<file path="config.mk">
export PLATFORM = asap7
export DESIGN_NAME = ccff_chain_loader
export DESIGN_NICKNAME = d
export VERILOG_FILES = /design/src/rtl/ccff_chain_loader_pkg.sv /design/src/rtl/ccff_word_serializer.sv /design/src/rtl/ccff_chain_loader.sv
export SDC_FILE = /design/constraint.sdc
export NUM_CORES = 1
export LEC_CHECK = 0
export BUFFER_PORTS_ARGS = -buffer_cell BUFx2_ASAP7_75t_R
export CORE_AREA = 1 1 6.7 6.9
export CORNER = TC
export DETAILED_ROUTE_END_ITERATION = 8
export DIE_AREA = 0 0 7.7 7.9
export PLACE_DENSITY = 0.84
export SYNTH_ARGS = -nofsm -noshare
export SYNTH_HDL_FRONTEND = slang
export SYNTH_SLANG_ARGS = --single-unit
</file>
<file path="constraint.sdc">
# times in ps, capacitances in fF
create_clock -name prog_clk -period 375 [get_ports prog_clk]
set_input_delay 56.25 -clock prog_clk [delete_from_list [all_inputs] [get_ports prog_clk]]
set_output_delay 56.25 -clock prog_clk [all_outputs]
set_load 2 [all_outputs]
</file>
<file path="src/rtl/ccff_chain_loader_pkg.sv">
// ccff_chain_loader_pkg: shared state and mode types for the configuration-chain loader.
package ccff_chain_loader_pkg;
   typedef enum logic [1:0] {IDLE, FETCH, SHIFT, DONE} state_t;
   typedef enum logic {LOAD, VERIFY} mode_t;
endpackage

</file>
<file path="src/rtl/ccff_word_serializer.sv">
// ccff_word_serializer: holds one host word and presents it MSB-first, one bit per shift.
module ccff_word_serializer #(
   parameter int WORD_W = 8
) (
   input  logic              clk,
   input  logic              rst,
   input  logic              load,
   input  logic              shift,
   input  logic [WORD_W-1:0] data,
   output logic              msb,
   output logic              last_bit
);
   localparam int WC_W = $clog2(WORD_W + 1);
   logic [WORD_W-1:0] sr_q, sr_d;
   logic [WC_W-1:0]   wcnt_q, wcnt_d;
   always_comb begin
      sr_d   = load ? data : shift ? sr_q << 1 : sr_q;
      wcnt_d = load ? WC_W'(WORD_W) : shift ? wcnt_q - 1'b1 : wcnt_q;
   end
   always_ff @(posedge clk or posedge rst) begin
      if (rst) begin
         sr_q   <= '0;
         wcnt_q <= '0;
      end else begin
         sr_q   <= sr_d;
         wcnt_q <= wcnt_d;
      end
   end
   assign msb      = sr_q[WORD_W-1];
   assign last_bit = wcnt_q == WC_W'(1);
endmodule

</file>
<file path="src/rtl/ccff_chain_loader.sv">
// ccff_chain_loader: serializes host words into a ccff chain head, gating the chain clock,
// with an optional verify pass comparing the chain tail against the resent stream.
module ccff_chain_loader
   import ccff_chain_loader_pkg::*;
#(
   parameter  int WORD_W    = 8,
   parameter  int CHAIN_LEN = 24,
   localparam int CNT_W     = $clog2(CHAIN_LEN + 1)
) (
   input  logic              prog_clk,
   input  logic              pReset,
   input  logic              start,
   input  logic              verify,
   input  logic [WORD_W-1:0] s_data,
   input  logic              s_valid,
   output logic              s_ready,
   output logic              ccff_head,
   output logic              chain_clk_en,
   input  logic              ccff_tail,
   output logic              busy,
   output logic              done,
   output logic              verify_err
);
   state_t           state_q, state_d;
   mode_t            mode_q, mode_d;
   logic [CNT_W-1:0] bit_cnt_q, bit_cnt_d;
   logic             err_q, err_d;
   logic             msb, last_bit, load, shift;
   assign load  = state_q == FETCH && s_valid;
   assign shift = state_q == SHIFT;
   ccff_word_serializer #(.WORD_W(WORD_W)) u_ser (
      .clk     (prog_clk),
      .rst     (pReset),
      .load    (load),
      .shift   (shift),
      .data    (s_data),
      .msb     (msb),
      .last_bit(last_bit)
   );
   always_comb begin
      state_d   = state_q;
      mode_d    = mode_q;
      bit_cnt_d = bit_cnt_q;
      err_d     = err_q;
      case (state_q)
         IDLE: begin
            bit_cnt_d = '0;
            if (start) begin
               state_d = FETCH;
               mode_d  = mode_t'(verify);
               err_d   = 1'b0;
            end
         end
         FETCH: state_d = s_valid ? SHIFT : FETCH;
         SHIFT: begin
            bit_cnt_d = bit_cnt_q + 1'b1;
            // tail holds the bit stored by the previous pass at this same position
            if (mode_q == VERIFY && ccff_tail != msb) err_d = 1'b1;
            state_d = bit_cnt_q == CNT_W'(CHAIN_LEN - 1) ? DONE : last_bit ? FETCH : SHIFT;
         end
         default: state_d = IDLE;
      endcase
   end
   always_ff @(posedge prog_clk or posedge pReset) begin
      if (pReset) begin
         state_q   <= IDLE;
         mode_q    <= LOAD;
         bit_cnt_q <= '0;
         err_q     <= 1'b0;
      end else begin
         state_q   <= state_d;
         mode_q    <= mode_d;
         bit_cnt_q <= bit_cnt_d;
         err_q     <= err_d;
      end
   end
   assign s_ready      = state_q == FETCH;
   assign chain_clk_en = shift;
   assign ccff_head    = shift & msb;
   assign busy         = state_q != IDLE;
   assign done         = state_q == DONE;
   assign verify_err   = err_q;
endmodule

</file>
Word level (Yosys, flattened, before mapping)
Index checks and enable logic that the tools add are counted.

operators by class
  add/subtract/negate cells = 2
  eq/ne operators = 8
  mux-type cells = 13
  bitwise gates (word level) = 1
  reduce and logical (&&, ||, !) cells = 8

operator list
  cell                 count
  $mux 8               2
  $pmux 5 s2           1
  $mux 2               4
  $mux 4               2
  $pmux 2 s3           1
  $reduce_bool 2->1    3
  $add 5x1->5 const B  1
  $eq 5x5->1 const B   1
  $eq 2x2->1 const B   2
  $eq 4x1->1 const B   1
  $sub 4x1->4 const B  1
  $reduce_and 3->1     1
  $eq 2x1->1 const B   1
  $logic_and 1x1->1    2
  $logic_not 2->1      1
  $mux 1               2
  $ne 2x1->1 const B   1
  $ne 2x2->1 const B   1
  $pmux 1 s2           1
  $reduce_and 2->1     1
  $and 1x1->1          1
  $ne 1x1->1           1

word-level totals
  flip-flop bits (word level) = 21
  bits of input ports = 14
  output and inout bits = 6
  logic and storage cells = 38

Longest topological paths before layout
Gate-level depths: netlist of run 1.

  depth in word-level cells = 4
  mapped depth = 6
  depth with buffers taken out = 5

Hierarchy
A second synthesis of run 1 with hierarchy kept.

unflattened totals
  cell total of the unflattened synthesis = 117
  area total of the unflattened synthesis = 17.000 um^2

by module, submodules not included
  module                times used  cells each  area an instance (um^2)  sequential area each (um^2)
  ccff_word_serializer  1           60          9.025                    4.549
  ccff_chain_loader     1           57          7.975                    3.412

Worst setup path before layout of run 1
Ideal clock, no wire load.

  kind = reg2out
  from = reg state_q[0]
  to = out done
  data arrival time = 156.2 ps
  data required time = 318.8 ps
  setup slack = 162.5 ps
  stages on the path, launching flop included = 4
  buffers on the path = 2
  cell sequence = DFFASRHQNx1 BUFx4f BUFx2 NOR2x1

on the way
  cells in the longest elaborated chain, start to end = 1

RTL lines
  what                    RTL line                 source
  start, declared         ccff_chain_loader.sv:24  state_t state_q, state_d;
  start signal, assigned  ccff_chain_loader.sv:71  state_q <= state_d;
  $eq 2x2->1              ccff_chain_loader.sv:81  assign done = state_q == DONE;
  end, declared           ccff_chain_loader.sv:21  output logic done,

No other way between the ends.

Worst setup path after layout of run 1
  from = reg state_q[0]
  to = out s_ready

on the way
  cells in the longest elaborated chain, start to end = 1

RTL lines
  what           RTL line                 source
  $eq 2x1->1     ccff_chain_loader.sv:77  assign s_ready = state_q == FETCH;
  end, declared  ccff_chain_loader.sv:16  output logic s_ready,

No other way between the ends.

==> impl_metrics.csv, run 1 <==
group,metric,value,unit
status,status,"finished, final reports clean",
floorplan,io-pin-count,20,
yosys,synth_cell_type_count,28,
timing,rsz0062_at_grt,"false",
detailed_routing,initialDrtViolationCount,29,
finish,n_antenna_cell,0,
worst_setup_path,worst-setup-path-type,"reg2out",
floorplan,initial_core_util,0.577,
hold_path,hold_start,"s_data[0]",
worst_setup_path,slowest_stage,"DFFASRHQNx1",
clocking,cts_setup_buffers,0,
worst_setup_path,required,319,ps
worst_setup_path,startpoint_type,"flop",
timing,fmax,2.96,GHz
floorplan,row_count,21,
clocking,clockBufferDepth,2,
clocking,cts_tree,"built",
place,hpwl,236,µm
clocking,path_clk_slew,35,ps
global_route,use_m4,0.0164,
detailed_routing,drc,0,
yosys,synth_top_cell_area_share,0.429,
yosys,syn_inst,134,
clocking,root_buffer,"BUFx2",
clocking,htreeDepth,1,
worst_setup_path,end_kind,"primary output",
floorplan,die_h,7.90,µm
worst_setup_path,r2r_start,"state_q[0]",
global_route,grt_pass1_wl,518,µm
timing,fin_ws,36.7,ps
global_route,grt_pass1_vias,1178,
clocking,cts_sinks,21,
place,port_buffers,19,
hold_path,min_path_type,"in2reg",
power,total_power,0.359,mW
finish,fin_area,21.6,µm²
worst_setup_path,cp_slowest_stage_delay,111,ps
clocking,hold_buffers,0,
timing,hold_ws,23.6,ps
place,place_inst,209,
detailed_routing,num_vias,1271,
place,place_ws,94.4,ps
yosys,synth_area_per_cell,0.138,µm²
yosys,synth_top_cell_by_area,"DFFASRHQNx1",
global_route,grt_max_degree,22,
detailed_routing,dr.pass1.iters,2,
finish,fin_nets,186,
worst_setup_path,path_cells,"INVx1 -> AND2x2 -> BUFx2",
global_route,grt_util_m2,0.156,
timing,post-route-min-period,338,ps
detailed_routing,vias_per_cell,5.97,
floorplan,die_width,7.70,µm
clocking,numCtsBuffers,3,
detailed_routing,wl,320,µm
finish,finalNonFillerCells,213,
timing,fin_setup_tns,0,ps
timing,worst_pin_slew,184,ps
global_route,top_usage_layer,"M2",
worst_setup_path,path_max_fanout,12,
finish,final_util,0.672,
timing,report.final.slew_viol_count,0,
yosys,synth.area.top_cells,"DFFASRHQNx1, AO21x1, OA211x2",
clocking,insertion_delay,47,ps
finish,drive_gt1_frac,0.316,
detailed_routing,ant_nets,0,
timing,fin_crit_sh,0.902,
hold_path,hold_depth,2,
yosys,syn_area,18.5,µm²
clocking,postCtsResizedCells,0,
worst_setup_path,rr_worst_depth,4,
timing,finalSetupViolations,0,
yosys,yosys_warnings,1,
hold_path,whs_endpoint,"u_ser.sr_q[0]",
yosys,ys_ff_latch,21,
detailed_routing,wl_per_cell,1.50,µm
flow_run,drv_cap,0,
power,worst_ir_drop_vdd,0.00764,V
place,placed_area,21.3,µm²
global_route,m3_usage,0.131,
yosys,ys_seq_area_frac,0.429,
power,p_per_area,16600,nW/µm²
worst_setup_path,rrSetupSlack,102,ps
floorplan,dieArea,60.8,µm²
timing,clock_skew,4.24,ps
floorplan,fp.coreArea,32.1,µm²
worst_setup_path,arrival,282,ps
power,p_leak,13.2,nW
place,gp_congestion,0.481,
timing,final-hold-violation-count,0,
worst_setup_path,r2r-end,"bit_cnt_q[2]",
timing,slew-limit-headroom,0.426,
global_route,grt_use_total,0.0672,
finish,area_growth_syn_to_layout,16.5,%
finish,fillers,178,
global_route,overflow,0,
[cell usage in the layout, fill, tap and decap left out, types with 7 or more instances in the layout]
master	netlist	final
BUFx2	3	23
DFFASRHQNx1	21	21
TIEHIx1	1	21
AO21x1	16	16
INVx1	15	15
NAND2x1	11	11
OA211x2	9	9
AND2x2	7	7
AOI21x1	7	7
[synth_stat cells]
cell type / number
OR4x1: 1
OA211x2: 9
NAND2x1: 11
TIEHIx1: 1
OA21x2: 5
AO21x1: 16
NOR2x1: 5
AND2x2: 7
INVx1: 15
AND4x1: 3
XOR2x2: 1
DFFASRHQNx1: 21
NOR3x1: 1
BUFx6f: 3
AO32x1: 2
BUFx2: 3
BUFx4f: 2
AO22x1: 1
NAND2x2: 2
AND3x1: 4
XNOR2x2: 1
OR3x1: 4
AOI21x1: 7
INVx2: 1
OR2x2: 2
OAI21x1: 3
INVx4: 1
OAI22x1: 2
[critical path: cells and delay by family, from the launching register on]
family                 cells  cell delay [ps]
buffers and inverters      2               82
and+or+nand+nor            1               40
DFF                        1              111
[flip-flops by register name, indices dropped and copies added (netlist names)]
| name | flops |
|---|---|
| bit_cnt_q | 5 |
| mode_q | 1 |
| state_q | 2 |
| u_ser.sr_q | 8 |
| u_ser.wcnt_q | 4 |
| verify_err | 1 |
[logic make-up (layout without fill, tap and decap cells)]
kind of cell	after synthesis	in the layout	synth area share
buffers and inverters	25	42	0.0912
and+or+nand+nor	40	40	0.202
other	1	21	0.00236
DFF	21	21	0.429
AOI/OAI and AO/OA	45	45	0.258
xor gates and xnor gates	2	2	0.0173
[report_power, final]
part           switching, mW  internal, mW  total [mW]
registers             0.0377        0.0992       0.137
clock network         0.0197        0.0109      0.0306
logic                 0.0924        0.0993       0.192
total                  0.150         0.209       0.359
[worst max path at each step]
| stage | from | to | slack [ps] | cells past startpoint |
|---|---|---|---|---|
| finish | state_q[0] | s_ready | 37 | 3 |
| global route | state_q[0] | s_ready | 22 | 3 |
| CTS | state_q[0] | s_ready | 36 | 3 |
| detailed placement | state_q[0] | s_ready | 94 | 3 |
| global placement | state_q[0] | s_ready | 97 | 3 |
| floorplan | state_q[0] | done | 163 | 3 |
[final cells by class]
type,instances,area (µm²),area share
clock buffers,4,0.292,0.0135
inverters,17,0.802,0.0371
multi-input cells,87,8.85,0.410
flip-flops and latches,21,7.96,0.368
well taps,42,1.22,0.0567
tie cells,21,0.919,0.0425
repair buffers,21,1.56,0.0722
[layer usage]
metal	part of all wire	routed length [µm]
M7	0	0
M6	0	0
M5	0.041	13
M4	0.091	29
M3	0.50	161
M2	0.36	116
Power figures use the tool's default switching activity.
==> run 2: changes to the inputs <==
--- a/config.mk
+++ b/config.mk
@@ -5,12 +5,12 @@
 export SDC_FILE = /design/constraint.sdc
 export NUM_CORES = 1
 export LEC_CHECK = 0
-export BUFFER_PORTS_ARGS = -buffer_cell BUFx2_ASAP7_75t_R
-export CORE_AREA = 1 1 6.7 6.9
+export CORE_AREA = 1 1 6.5 6.7
 export CORNER = TC
 export DETAILED_ROUTE_END_ITERATION = 8
-export DIE_AREA = 0 0 7.7 7.9
-export PLACE_DENSITY = 0.84
+export DIE_AREA = 0 0 7.5 7.7
+export DONT_BUFFER_PORTS = 1
+export PLACE_DENSITY = 0.83
 export SYNTH_ARGS = -nofsm -noshare
 export SYNTH_HDL_FRONTEND = slang
 export SYNTH_SLANG_ARGS = --single-unit
==> run 2 against run 1 <==
Against the previous run:
- via count decreased by 1.7%
- die area decreased by 5.1%
- power decreased by 2.9%
- fmax increased by 8.7%
- clock power about the same
- hold slack got worse by 17 ps
- setup slack improved by 27 ps
- clock skew down 0.26 ps
- sequential share of layout area is 2.6 points higher
- critical endpoint unchanged
==> impl_metrics.csv, run 2 (synthesis results as in run 1) <==
group,metric,value,unit
worst_setup_path,arrival,255,ps
global_route,grt_max_degree,22,
hold_path,hold_start,"s_data[0]",
timing,fin_crit_sh,0.830,
clocking,htreeDepth,1,
hold_path,min_path_type,"in2reg",
timing,hold_ws,6.96,ps
global_route,grt_use_total,0.0691,
detailed_routing,wl_per_cell,1.65,µm
flow_run,drv_cap,0,
timing,clock_skew,3.99,ps
timing,worst_pin_slew,174,ps
floorplan,row_count,20,
detailed_routing,initialDrtViolationCount,47,
place,place_ws,96.0,ps
finish,fin_nets,167,
clocking,root_buffer,"BUFx2",
worst_setup_path,r2r_start,"state_q[1]",
detailed_routing,drc,0,
detailed_routing,dr_wl_m3,162,µm
finish,final_util,0.685,
detailed_routing,ant_nets,0,
detailed_routing,wl_m2,109,µm
timing,finalSetupViolations,0,
timing,rsz0062_at_grt,"false",
finish,layout_common_cells,"DFFASRHQNx1, TIEHIx1, AO21x1, INVx1, NAND2x1",
timing,fmax,3.21,GHz
finish,largest_register_ffs,8,
worst_setup_path,startpoint_type,"flop",
place,hpwl,238,µm
worst_setup_path,end_kind,"primary output",
floorplan,die_width,7.50,µm
detailed_routing,dr.pass1.iters,2,
power,p_leak,11.8,nW
place,gp_congestion,0.475,
timing,post-route-min-period,311,ps
detailed_routing,wl_m4,29,µm
worst_setup_path,startpoint,"state_q[0]",
clocking,clockBufferDepth,2,
floorplan,fp.coreArea,29.5,µm²
detailed_routing,top_layer,"M5",
clocking,postCtsResizedCells,0,
timing,final-hold-violation-count,0,
detailed_routing,wl,316,µm
floorplan,die_h,7.70,µm
worst_setup_path,required,319,ps
power,worst_ir_drop_vdd,0.00886,V
worst_setup_path,worst-setup-path-type,"reg2out",
clocking,insertion_delay,47,ps
timing,report.final.slew_viol_count,0,
floorplan,dieArea,57.8,µm²
floorplan,io-pin-count,20,
global_route,grt_pass1_vias,1130,
detailed_routing,vias_per_cell,6.51,
finish,top_register,"u_ser.sr_q",
detailed_routing,num_vias,1250,
finish,drive_gt1_frac,0.230,
status,status,"finished, final reports clean",
worst_setup_path,path_max_fanout,12,
timing,fin_setup_tns,0,ps
timing,fin_ws,63.7,ps
global_route,grt_pass1_wl,510,µm
floorplan,initial_core_util,0.630,
clocking,cts_tree,"built",
clocking,hold_buffers,0,
clocking,path_clk_slew,35,ps
clocking,cts_sinks,21,
power,total_power,0.349,mW
clocking,cts_setup_buffers,0,
finish,n_antenna_cell,0,
clocking,numCtsBuffers,3,
power,p_per_area,17300,nW/µm²
place,port_buffers,0,
global_route,overflow,0,
finish,area_growth_syn_to_layout,8.72,%
timing,slew-limit-headroom,0.456,
finish,reg_top3,"u_ser.sr_q: 8 flops, bit_cnt_q: 5 flops, u_ser.wcnt_q: 4 flops",
finish,fillers,161,
==> run 2: cell count changes in the layout (fill, tap and decap cells not counted), sizes merged <==
cell	change
BUF	-19
==> run 2: metrics by stage <==
step | cell area, µm² | instances
CTS | 20.2 | 192
global route | 20.2 | 192
finish | 20.2 | 192
floorplan | 19.4 | 154
global placement | 19.9 | 188
detailed placement | 19.9 | 188
==> run 2: report_power, final <==
group | total, mW | internal [mW] | switching [mW]
logic | 0.181 | 0.0912 | 0.0894
clock network | 0.0305 | 0.0109 | 0.0196
registers | 0.138 | 0.0992 | 0.0384
total | 0.349 | 0.201 | 0.147
==> run 2: cell type report <==
cell class | count | area (µm²) | area share
tie | 21 | 0.919 | 0.0456
multi-input combinational | 87 | 8.85 | 0.439
sequential | 21 | 7.96 | 0.395
clock buffer | 4 | 0.292 | 0.0145
timing repair buffer | 2 | 0.175 | 0.00868
inverter | 17 | 0.802 | 0.0398
tap | 40 | 1.17 | 0.0578
==> run 2: final timing paths <==
check	end	slack (ps)	cells after the start
max	s_ready	64	2
min	u_ser.sr_q[0]	7	1
max reg2reg	u_ser.wcnt_q[2]	92	4
min reg2reg	u_ser.wcnt_q[1]	59	1
max in group asynchronous	u_ser.sr_q[1]	314	1
min in group asynchronous	bit_cnt_q[0]	28	1
==> run 2: critical path: stages (launching register included) <==
cell and delay [ps]:
DFFASRHQNx1 103, INVx1 57, AND2x2 44
==> run 2: layer usage <==
metal  up-vias  global-route usage
M1         468                   -
M2         690               0.143
M3          74               0.142
M4          18              0.0226
M5           0              0.0311
M6           0                   0
M7           -                   0
